`src/rtl/uart_tx_fsm.sv`:
```
`default_nettype none
// +--------------------------------------------------------------------------+
// | Module      : uart_tx_fsm                                                |
// | Description : UART transmitter. Sends 1 start bit, DATA_WIDTH data bits  |
// |               LSB first, an optional parity bit and 1 stop bit on TX_OUT.|
// |               Frame settings are captured when DATA_VALID is accepted.   |
// | Options     : `define UART_TX_BACK2BACK_EN drops BUSY during the final   |
// |               stop-bit cycle and accepts the next frame in that cycle,   |
// |               so consecutive frames need no idle cycle between them.     |
// | Revision    : 1.0 - initial release                                      |
// +--------------------------------------------------------------------------+
module uart_tx_fsm #(
  parameter int DATA_WIDTH = 8,
  parameter int PRESCALE_W = 6
) (
  input  logic                  CLK,
  input  logic                  RST,
  input  logic [DATA_WIDTH-1:0] P_DATA,
  input  logic                  DATA_VALID,
  input  logic                  PAR_EN,
  input  logic                  PAR_TYP,
  input  logic [PRESCALE_W-1:0] PRESCALE,
  output logic                  TX_OUT,
  output logic                  BUSY
);

  // Bit counter only has to reach DATA_WIDTH-1.
  localparam int c_bcnt_w = (DATA_WIDTH > 1) ? $clog2(DATA_WIDTH) : 1;
  localparam logic [c_bcnt_w-1:0] c_bit_last = c_bcnt_w'(DATA_WIDTH - 1);

  typedef enum logic [2:0] {
    IDLE   = 3'd0,
    START  = 3'd1,
    DATA   = 3'd2,
    PARITY = 3'd3,
    STOP   = 3'd4
  } state_t;

  state_t                r_state;
  state_t                w_state_nxt;

  // Prescale counter and the latched last count (P-1, with P=0 handled as 1).
  logic [PRESCALE_W-1:0] r_pre_cnt;
  logic [PRESCALE_W-1:0] w_pre_cnt_nxt;
  logic [PRESCALE_W-1:0] r_pre_last;
  logic [PRESCALE_W-1:0] w_pre_last_nxt;

  logic [c_bcnt_w-1:0]   r_bit_cnt;
  logic [c_bcnt_w-1:0]   w_bit_cnt_nxt;

  logic [DATA_WIDTH-1:0] r_shreg;
  logic [DATA_WIDTH-1:0] w_shreg_nxt;

  logic                  r_par_en;
  logic                  w_par_en_nxt;
  logic                  r_par_bit;
  logic                  w_par_bit_nxt;

  logic                  r_tx;
  logic                  w_tx_nxt;
  logic                  r_busy;
  logic                  w_busy_nxt;

  logic                  w_bit_done;
  logic                  w_accept;

  // The current bit period ends on the cycle the counter sits at P-1.
  assign w_bit_done = (r_pre_cnt == r_pre_last);

  // Next-state, datapath and registered-output decode.
  always_comb begin
    w_state_nxt    = r_state;
    w_pre_cnt_nxt  = '0;
    w_pre_last_nxt = r_pre_last;
    w_bit_cnt_nxt  = r_bit_cnt;
    w_shreg_nxt    = r_shreg;
    w_par_en_nxt   = r_par_en;
    w_par_bit_nxt  = r_par_bit;
    w_accept       = 1'b0;
    w_tx_nxt       = 1'b1;
    w_busy_nxt     = 1'b0;

    case (r_state)
      IDLE: begin
        w_bit_cnt_nxt = '0;
        if (DATA_VALID) begin
          w_accept = 1'b1;
        end
      end

      START: begin
        w_pre_cnt_nxt = w_bit_done ? '0 : r_pre_cnt + 1'b1;
        if (w_bit_done) begin
          w_state_nxt = DATA;
        end
      end

      DATA: begin
        w_pre_cnt_nxt = w_bit_done ? '0 : r_pre_cnt + 1'b1;
        if (w_bit_done) begin
          w_shreg_nxt = r_shreg >> 1;
          if (r_bit_cnt == c_bit_last) begin
            w_bit_cnt_nxt = '0;
            w_state_nxt   = r_par_en ? PARITY : STOP;
          end else begin
            w_bit_cnt_nxt = r_bit_cnt + 1'b1;
          end
        end
      end

      PARITY: begin
        w_pre_cnt_nxt = w_bit_done ? '0 : r_pre_cnt + 1'b1;
        if (w_bit_done) begin
          w_state_nxt = STOP;
        end
      end

      STOP: begin
        w_pre_cnt_nxt = w_bit_done ? '0 : r_pre_cnt + 1'b1;
        if (w_bit_done) begin
`ifdef UART_TX_BACK2BACK_EN
          // Final stop cycle: a waiting request chains straight into START.
          if (DATA_VALID) begin
            w_accept = 1'b1;
          end else begin
            w_state_nxt = IDLE;
          end
`else
          w_state_nxt = IDLE;
`endif
        end
      end

      default: begin
        // Unreachable encodings fall back to a clean idle line.
        w_state_nxt   = IDLE;
        w_bit_cnt_nxt = '0;
      end
    endcase

    // Capture the whole frame configuration so later input changes are inert.
    if (w_accept) begin
      w_state_nxt    = START;
      w_pre_cnt_nxt  = '0;
      w_bit_cnt_nxt  = '0;
      w_shreg_nxt    = P_DATA;
      w_pre_last_nxt = (PRESCALE == '0) ? '0 : PRESCALE - 1'b1;
      w_par_en_nxt   = PAR_EN;
      w_par_bit_nxt  = (^P_DATA) ^ PAR_TYP;
    end

    // Line level and BUSY follow the state being entered, giving
    // registered outputs that line up with the state register.
    case (w_state_nxt)
      IDLE: begin
        w_tx_nxt   = 1'b1;
        w_busy_nxt = 1'b0;
      end
      START: begin
        w_tx_nxt   = 1'b0;
        w_busy_nxt = 1'b1;
      end
      DATA: begin
        w_tx_nxt   = w_shreg_nxt[0];
        w_busy_nxt = 1'b1;
      end
      PARITY: begin
        w_tx_nxt   = w_par_bit_nxt;
        w_busy_nxt = 1'b1;
      end
      STOP: begin
        w_tx_nxt   = 1'b1;
        w_busy_nxt = 1'b1;
      end
      default: begin
        w_tx_nxt   = 1'b1;
        w_busy_nxt = 1'b0;
      end
    endcase

`ifdef UART_TX_BACK2BACK_EN
    // Advertise readiness during the last stop-bit cycle.
    if ((w_state_nxt == STOP) && (w_pre_cnt_nxt == w_pre_last_nxt)) begin
      w_busy_nxt = 1'b0;
    end
`endif
  end

  // State, counters, datapath and output registers with synchronous reset.
  always_ff @(posedge CLK) begin
    if (!RST) begin
      r_state    <= IDLE;
      r_pre_cnt  <= '0;
      r_pre_last <= '0;
      r_bit_cnt  <= '0;
      r_shreg    <= '0;
      r_par_en   <= 1'b0;
      r_par_bit  <= 1'b0;
      r_tx       <= 1'b1;
      r_busy     <= 1'b0;
    end else begin
      r_state    <= w_state_nxt;
      r_pre_cnt  <= w_pre_cnt_nxt;
      r_pre_last <= w_pre_last_nxt;
      r_bit_cnt  <= w_bit_cnt_nxt;
      r_shreg    <= w_shreg_nxt;
      r_par_en   <= w_par_en_nxt;
      r_par_bit  <= w_par_bit_nxt;
      r_tx       <= w_tx_nxt;
      r_busy     <= w_busy_nxt;
    end
  end

  assign TX_OUT = r_tx;
  assign BUSY   = r_busy;

endmodule
`default_nettype wire

```
`config.mk`:
```
export PLATFORM = asap7
export DESIGN_NAME = uart_tx_fsm
export DESIGN_NICKNAME = d
export VERILOG_FILES = /design/src/rtl/uart_tx_fsm.sv
export SDC_FILE = /design/constraint.sdc
export NUM_CORES = 1
export LEC_CHECK = 0
export BUFFER_PORTS_ARGS = -buffer_cell BUFx3_ASAP7_75t_R
export CORE_UTILIZATION = 35
export CORNER = WC
export CTS_CLUSTER_SIZE = 30
export DETAILED_ROUTE_END_ITERATION = 12
export GPL_ROUTABILITY_DRIVEN = 0
export SYNTH_ARGS = -nofsm -noshare
export SYNTH_HDL_FRONTEND = slang
export SYNTH_SLANG_ARGS = --single-unit
```
`constraint.sdc`:
```
# times in ps, capacitances in fF
create_clock -name CLK -period 400 [get_ports CLK]
set_input_delay 40 -clock CLK [delete_from_list [all_inputs] [get_ports CLK]]
set_output_delay 40 -clock CLK [all_outputs]
set_load 2 [all_outputs]
```
==> results of run 1 <==
## layout make-up
class	count	area, sq um	share of cell area (%)
multi-input combinational	128	14.7	49.4
sequential	30	8.75	29.3
timing repair buffer	33	2.71	9.08
tap	60	1.75	5.86
clock buffer	8	1.12	3.76
inverter	18	0.787	2.64
## registers in the layout (all words and copies together) (netlist names)
| signal | flops |
|---|---|
| r_pre_last | 6 |
| r_par_bit | 1 |
| r_state | 3 |
| r_shreg | 8 |
| TX_OUT | 1 |
| r_par_en | 1 |
| BUSY | 1 |
| r_pre_cnt | 6 |
| r_bit_cnt | 3 |
## critical path: stages, from the launching register on
cell      delay [ps]
DFFHQNx1         100
XNOR2x1           41
AND4x2            72
AND2x4            41
OA211x2           45
AO211x2           38
AO31x2            31
## cells by family after synthesis
logic type	Yosys count
buffers and inverters	26
XOR/XNOR	18
AND/OR/NAND/NOR	63
AO/OA/AOI/OAI	47
flip-flops	30
## final timing paths
check | from | endpoint | slack [ps]
setup / recovery | r_pre_last[1] | TX_OUT | 9
hold / removal | PRESCALE[1] | r_pre_last[1] | 5
setup reg to reg | r_pre_last[1] | TX_OUT | 9
hold reg to reg | r_pre_last[1] | r_pre_last[1] | 84
## synthesized netlist by cell type, types with 2 or more instances
library cell / count / area (sq um)
DFFHQNx1: 30 / 8.75
INVx1: 18 / 0.787
AND2x2: 13 / 1.14
NAND2x1: 10 / 0.875
NOR2x1: 10 / 0.875
OA21x2: 9 / 0.919
OR3x1: 9 / 0.787
AND3x1: 8 / 0.700
OAI21x1: 8 / 0.933
AO32x1: 7 / 0.816
AO21x1: 6 / 0.525
XNOR2x1: 6 / 1.05
XNOR2x2: 6 / 0.962
XOR2x2: 6 / 0.962
BUFx2: 5 / 0.365
OA211x2: 5 / 0.583
OAI22x1: 3 / 0.437
OR2x2: 3 / 0.262
AND2x4: 2 / 0.292
AO211x2: 2 / 0.467
AO21x2: 2 / 0.204
BUFx3: 2 / 0.175
NAND3x1: 2 / 0.321
## routing by layer
layer / vias up / routed length (um) / part of all wire [%] / global-route usage (%)
M5: 0 / 13 / 3.1 / 1.91
M7: - / 0 / 0 / 0
M2: 870 / 193 / 47 / 11.8
M6: 0 / 0 / 0 / 0
M4: 13 / 26 / 6.3 / 1.87
M1: 683 / - / - / -
M3: 57 / 182 / 44 / 8.55
## metrics by stage
| step | instances | power (W) | utilization (%) | setup slack, ps |
|---|---|---|---|---|
| finish | 277 | 0.000312 | 44.0 | 9.44 |
| global placement | 267 | 0.000248 | 42.2 | 14.1 |
| CTS | 277 | 0.000314 | 44.0 | 5.03 |
| detailed placement | 267 | 0.000248 | 42.2 | 11.9 |
| floorplan | 184 | 0.000229 | - | 11.3 |
| global route | 277 | 0.000322 | 44.0 | 2.19 |
## cell usage in the layout (no fill, tap or decap), types with 2 or more instances in the layout
| cell type | count |
|---|---|
| OR3x1 | 9 |
| OA211x2 | 5 |
| DFFHQNx1 | 30 |
| XNOR2x1 | 6 |
| BUFx2 | 17 |
| AND2x2 | 13 |
| AO21x1 | 5 |
| NAND2x1 | 10 |
| OR2x2 | 3 |
| OA21x2 | 9 |
| OAI22x1 | 3 |
| NOR2x1 | 10 |
| BUFx3 | 21 |
| NAND3x1 | 2 |
| AND2x4 | 2 |
| AO21x2 | 3 |
| XNOR2x2 | 6 |
| OAI21x1 | 8 |
| XOR2x2 | 6 |
| AND3x1 | 8 |
| AO32x1 | 7 |
| INVx1 | 18 |
| AO211x2 | 2 |
## what timing repair did
action | in CTS | in global routing
endpoints found under the hold margin | 1 | 0
resized for setup | 0 | 1
hold buffers | 2 | 0
setup endpoints to repair | 0 | 5
## power breakdown
part	switching, W	total (W)	internal (W)
clock network	0.0000252	0.0000665	0.0000412
logic	0.0000724	0.000143	0.0000698
registers	0.00000921	0.000103	0.0000940
total	0.000107	0.000312	0.000205
==> results.yml, run 1 <==
outcome:
  status: "completed"
die:
  dieArea_sq_um: 109
  ios: 21
  coreArea_sq_um: 67.8
  rows: 30
  die_w_um: 10.4
  start_util_pct: 36.8
  die_y_um: 10.4
critical_path:
  reg2reg_depth: 6
  worst_setup_path_end_kind: "flip-flop"
  cp.required_ps: 454
  cp_max_fo: 5
  critPathLaunchType: "flip-flop"
  crit_type: "flip-flop to flip-flop"
  worstPathArrival_ps: 444
power_and_ir_drop:
  irDropWorstVdd_v: 0.00250
  power_leakage_nw: 353
  powerDensity_nw_per_um2: 10500
yosys:
  synth_compound_area_share_pct: 23.1
  ys_ff_latch: 30
  avgSynthCellArea_sq_um: 0.136
  syn-cell-area_sq_um: 24.9
  async_reset_ff_share_pct: 0
  syn_inst: 184
  synth_fp_nets: 203
  synth-simple-area-share_pct: 24.0
  seq_area_frac_synth_pct: 35.1
  synth_adder_area_share_pct: 0
  synth_comb_area_leader: "simple AND/OR/NAND/NOR gates"
  yosys_warnings: 1
  synth_cell_types: 35
  synth_xor_area_share_pct: 11.9
  synthFlopType: "DFFHQNx1"
final_layout:
  fillers: 343
  drive_gt1_share_pct: 43.8
  diodes: 0
  postLayoutCellArea_sq_um: 29.9
  syn_to_final_growth_pct: 19.7
  nNetsFinal: 235
run:
  maxCapViolations: 0
timing:
  hold_viol_final: 0
  maxSlewHeadroom_pct: 62.4
  worstMarginPinSlew_ps: 120
  min_period_over_period_pct: 97.6
  hold_ws_ps: 5.45
  setup_viol: 0
  fmax_mhz: 2560
  rsz0062_at_grt: "no"
  clock_skew_ps: 7.77
  post-route-min-period_ps: 391
  timing.setup.tns_ps: 0
  maxSlewViolCount: 0
worst_hold_path:
  hold_class: "input pin to flip-flop"
  hold_depth: 3
detailed_routing:
  vias: 1623
  avgViaCountPerCell: 5.86
  wl_per_cell_um: 1.50
  dr.pass1.iters: 2
  drc_errors: 0
  ant_nets: 0
  drt-total-wl_um: 415
  drt_iter0_markers: 46
place:
  placed_area_sq_um: 28.6
  hpwl_um: 324
  io_buffers: 20
clock_network:
  clock-sinks: 30
  cts_tree: "built"
  numCtsBuffers: 5
  htreeDepth: 2
  cts-root-buf: "BUFx2"
  clk_pin_slew_ps: 49
  postCtsSetupRepairBufs: 0
  clockBufferDepth: 2
  insertion_delay_ps: 75
grt:
  grt_pass1_vias: 1556
  gr-usage-all-layers_pct: 4.91
  grt_max_degree: 18
  grt_pass1_wl_um: 677
  grt-ovfl-total: 0
(Power assumes the default switching activity.)
==> inputs of run 2 (changes only) <==
clock period = 431 ps   (was 400 ps; I/O delays follow)
==> run 2 against run 1 <==
Combinational power decreased by 11%; global-route usage decreased by 0.12 points; clock skew increased by 1.1 ps; via count decreased by 0.25%; non-clock buffer count decreased by 5; clock-buffer cell count decreased by 1; sequential share of layout area increased by 0.57 points; total power decreased by 11%; hold slack improved by 1.5 ps; first-iteration DRC count decreased by 30%; critical path type unchanged; largest cell class unchanged; highest routed layer unchanged.
==> results.yml, run 2 (synthesis gave the netlist of run 1 again) <==
die:
  die_y_um: 10.4
  start_util_pct: 36.8
  ios: 21
  rows: 30
  die_w_um: 10.4
  dieArea_sq_um: 109
  coreArea_sq_um: 67.8
grt:
  grt_pass1_wl_um: 661
  grt_pass1_vias: 1458
  grt_max_degree: 18
  gr-usage-all-layers_pct: 4.79
  grt-ovfl-total: 0
detailed_routing:
  drc_errors: 0
  drt_iter0_markers: 32
  vias: 1619
  wl_per_cell_um: 1.50
  avgViaCountPerCell: 5.95
  drt-total-wl_um: 407
  dr.pass1.iters: 2
  ant_nets: 0
timing:
  clock_skew_ps: 8.83
  maxSlewViolCount: 0
  post-route-min-period_ps: 412
  worstMarginPinSlew_ps: 124
  maxSlewHeadroom_pct: 61.2
  min_period_over_period_pct: 95.5
  hold_viol_final: 0
  timing.setup.tns_ps: 0
  setup_viol: 0
  fmax_mhz: 2430
  rsz0062_at_grt: "no"
critical_path:
  worstPathArrival_ps: 489
  worst_setup_path_end_kind: "flip-flop"
  cp_slowest_cell: "DFFHQNx1"
  cp_max_fo: 10
  cp_cell_sequence: "XNOR2x1 -> AND4x2 -> AND2x4 -> AO21x1 -> NOR2x1 -> OA21x2"
  crit_type: "flip-flop to flip-flop"
  cp.required_ps: 508
  path_buf_inv: 0
  max_stage_delay_ps: 105
  critPathLaunchType: "flip-flop"
  cp_top_family: "simple AND/OR/NAND/NOR gates"
power_and_ir_drop:
  irDropWorstVdd_v: 0.00210
  powerDensity_nw_per_um2: 9480
  total_power_w: 0.000278
  power_leakage_nw: 341
final_layout:
  instances_no_fill: 272
  largest_register_ffs: 8
  diodes: 0
  final_cell_mix: "30 x DFFHQNx1, 20 x BUFx3, 18 x INVx1, 14 x BUFx2, 13 x AND2x2"
  reg_top3: "r_shreg (8), r_pre_cnt (6), r_pre_last (6)"
  final_common_cell: "DFFHQNx1"
  largest_register: "r_shreg"
  drive_gt1_share_pct: 42.0
  postLayoutCellArea_sq_um: 29.3
  nNetsFinal: 230
  syn_to_final_growth_pct: 17.4
  fillers: 339
place:
  placed_area_sq_um: 28.2
  io_buffers: 20
  hpwl_um: 315
  post-place-cells: 262
run:
  maxCapViolations: 0
clock_network:
  clock-sinks: 30
  numCtsBuffers: 5
  clk_pin_slew_ps: 50
  htreeDepth: 2
  postCtsSetupRepairBufs: 0
  cts_tree: "built"
  cts-root-buf: "BUFx2"
  cts_resized: 0
  clockBufferDepth: 2
  hold_buffers: 1
  insertion_delay_ps: 77
outcome:
  status: "completed"
worst_hold_path:
  hold_class: "input pin to flip-flop"
[run 2: metrics by stage]
stage	utilization (%)	hold WS (ps)	worst slack (ps)
finish	43.2	6.92	19.2
global route	43.2	0.544	3.00
CTS	43.1	1.40	19.2
detailed placement	41.6	67.0	27.5
global placement	41.6	66.7	31.2
floorplan	-	36.3	42.3
[run 2: per-layer routing]
metal,vias up,wire (um),global-route usage (%)
M1,673,-,-
M2,859,176,10.9
M3,72,186,8.89
M4,15,31,1.73
M5,0,13,2.02
M6,0,0,0
M7,-,0,0
[run 2: path summary, 6_finish.rpt]
| check | startpoint | to | slack, ps | cells after the start |
|---|---|---|---|---|
| max | r_pre_cnt[4] | r_shreg[3] | 19 | 6 |
| min | PRESCALE[1] | r_pre_last[1] | 7 | 3 |
| max reg2reg | r_pre_cnt[4] | r_shreg[3] | 19 | 6 |
| min reg2reg | r_pre_last[2] | r_pre_last[2] | 84 | 1 |
[run 2: where the power goes]
| part | internal (W) | total, W | switching (W) |
|---|---|---|---|
| registers | 0.0000872 | 0.0000964 | 0.00000910 |
| clock network | 0.0000299 | 0.0000539 | 0.0000239 |
| logic | 0.0000622 | 0.000127 | 0.0000649 |
| total | 0.000179 | 0.000278 | 0.0000979 |
[run 2: final cells by class]
class	instances	area, sq um	share of cell area [%]
clock buffer	7	0.875	2.99
clock inverter	1	0.0729	0.249
inverter	18	0.787	2.69
multi-input combinational	128	14.7	50.3
sequential	30	8.75	29.9
tap	60	1.75	5.97
timing repair buffer	28	2.33	7.96
[run 2: worst reg2reg max path: cells and delay by family (launching register included)]
kind | cells | stage delay [ps]
compound gates | 2 | 112
simple gates | 3 | 151
xor+xnor | 1 | 43
flops | 1 | 105
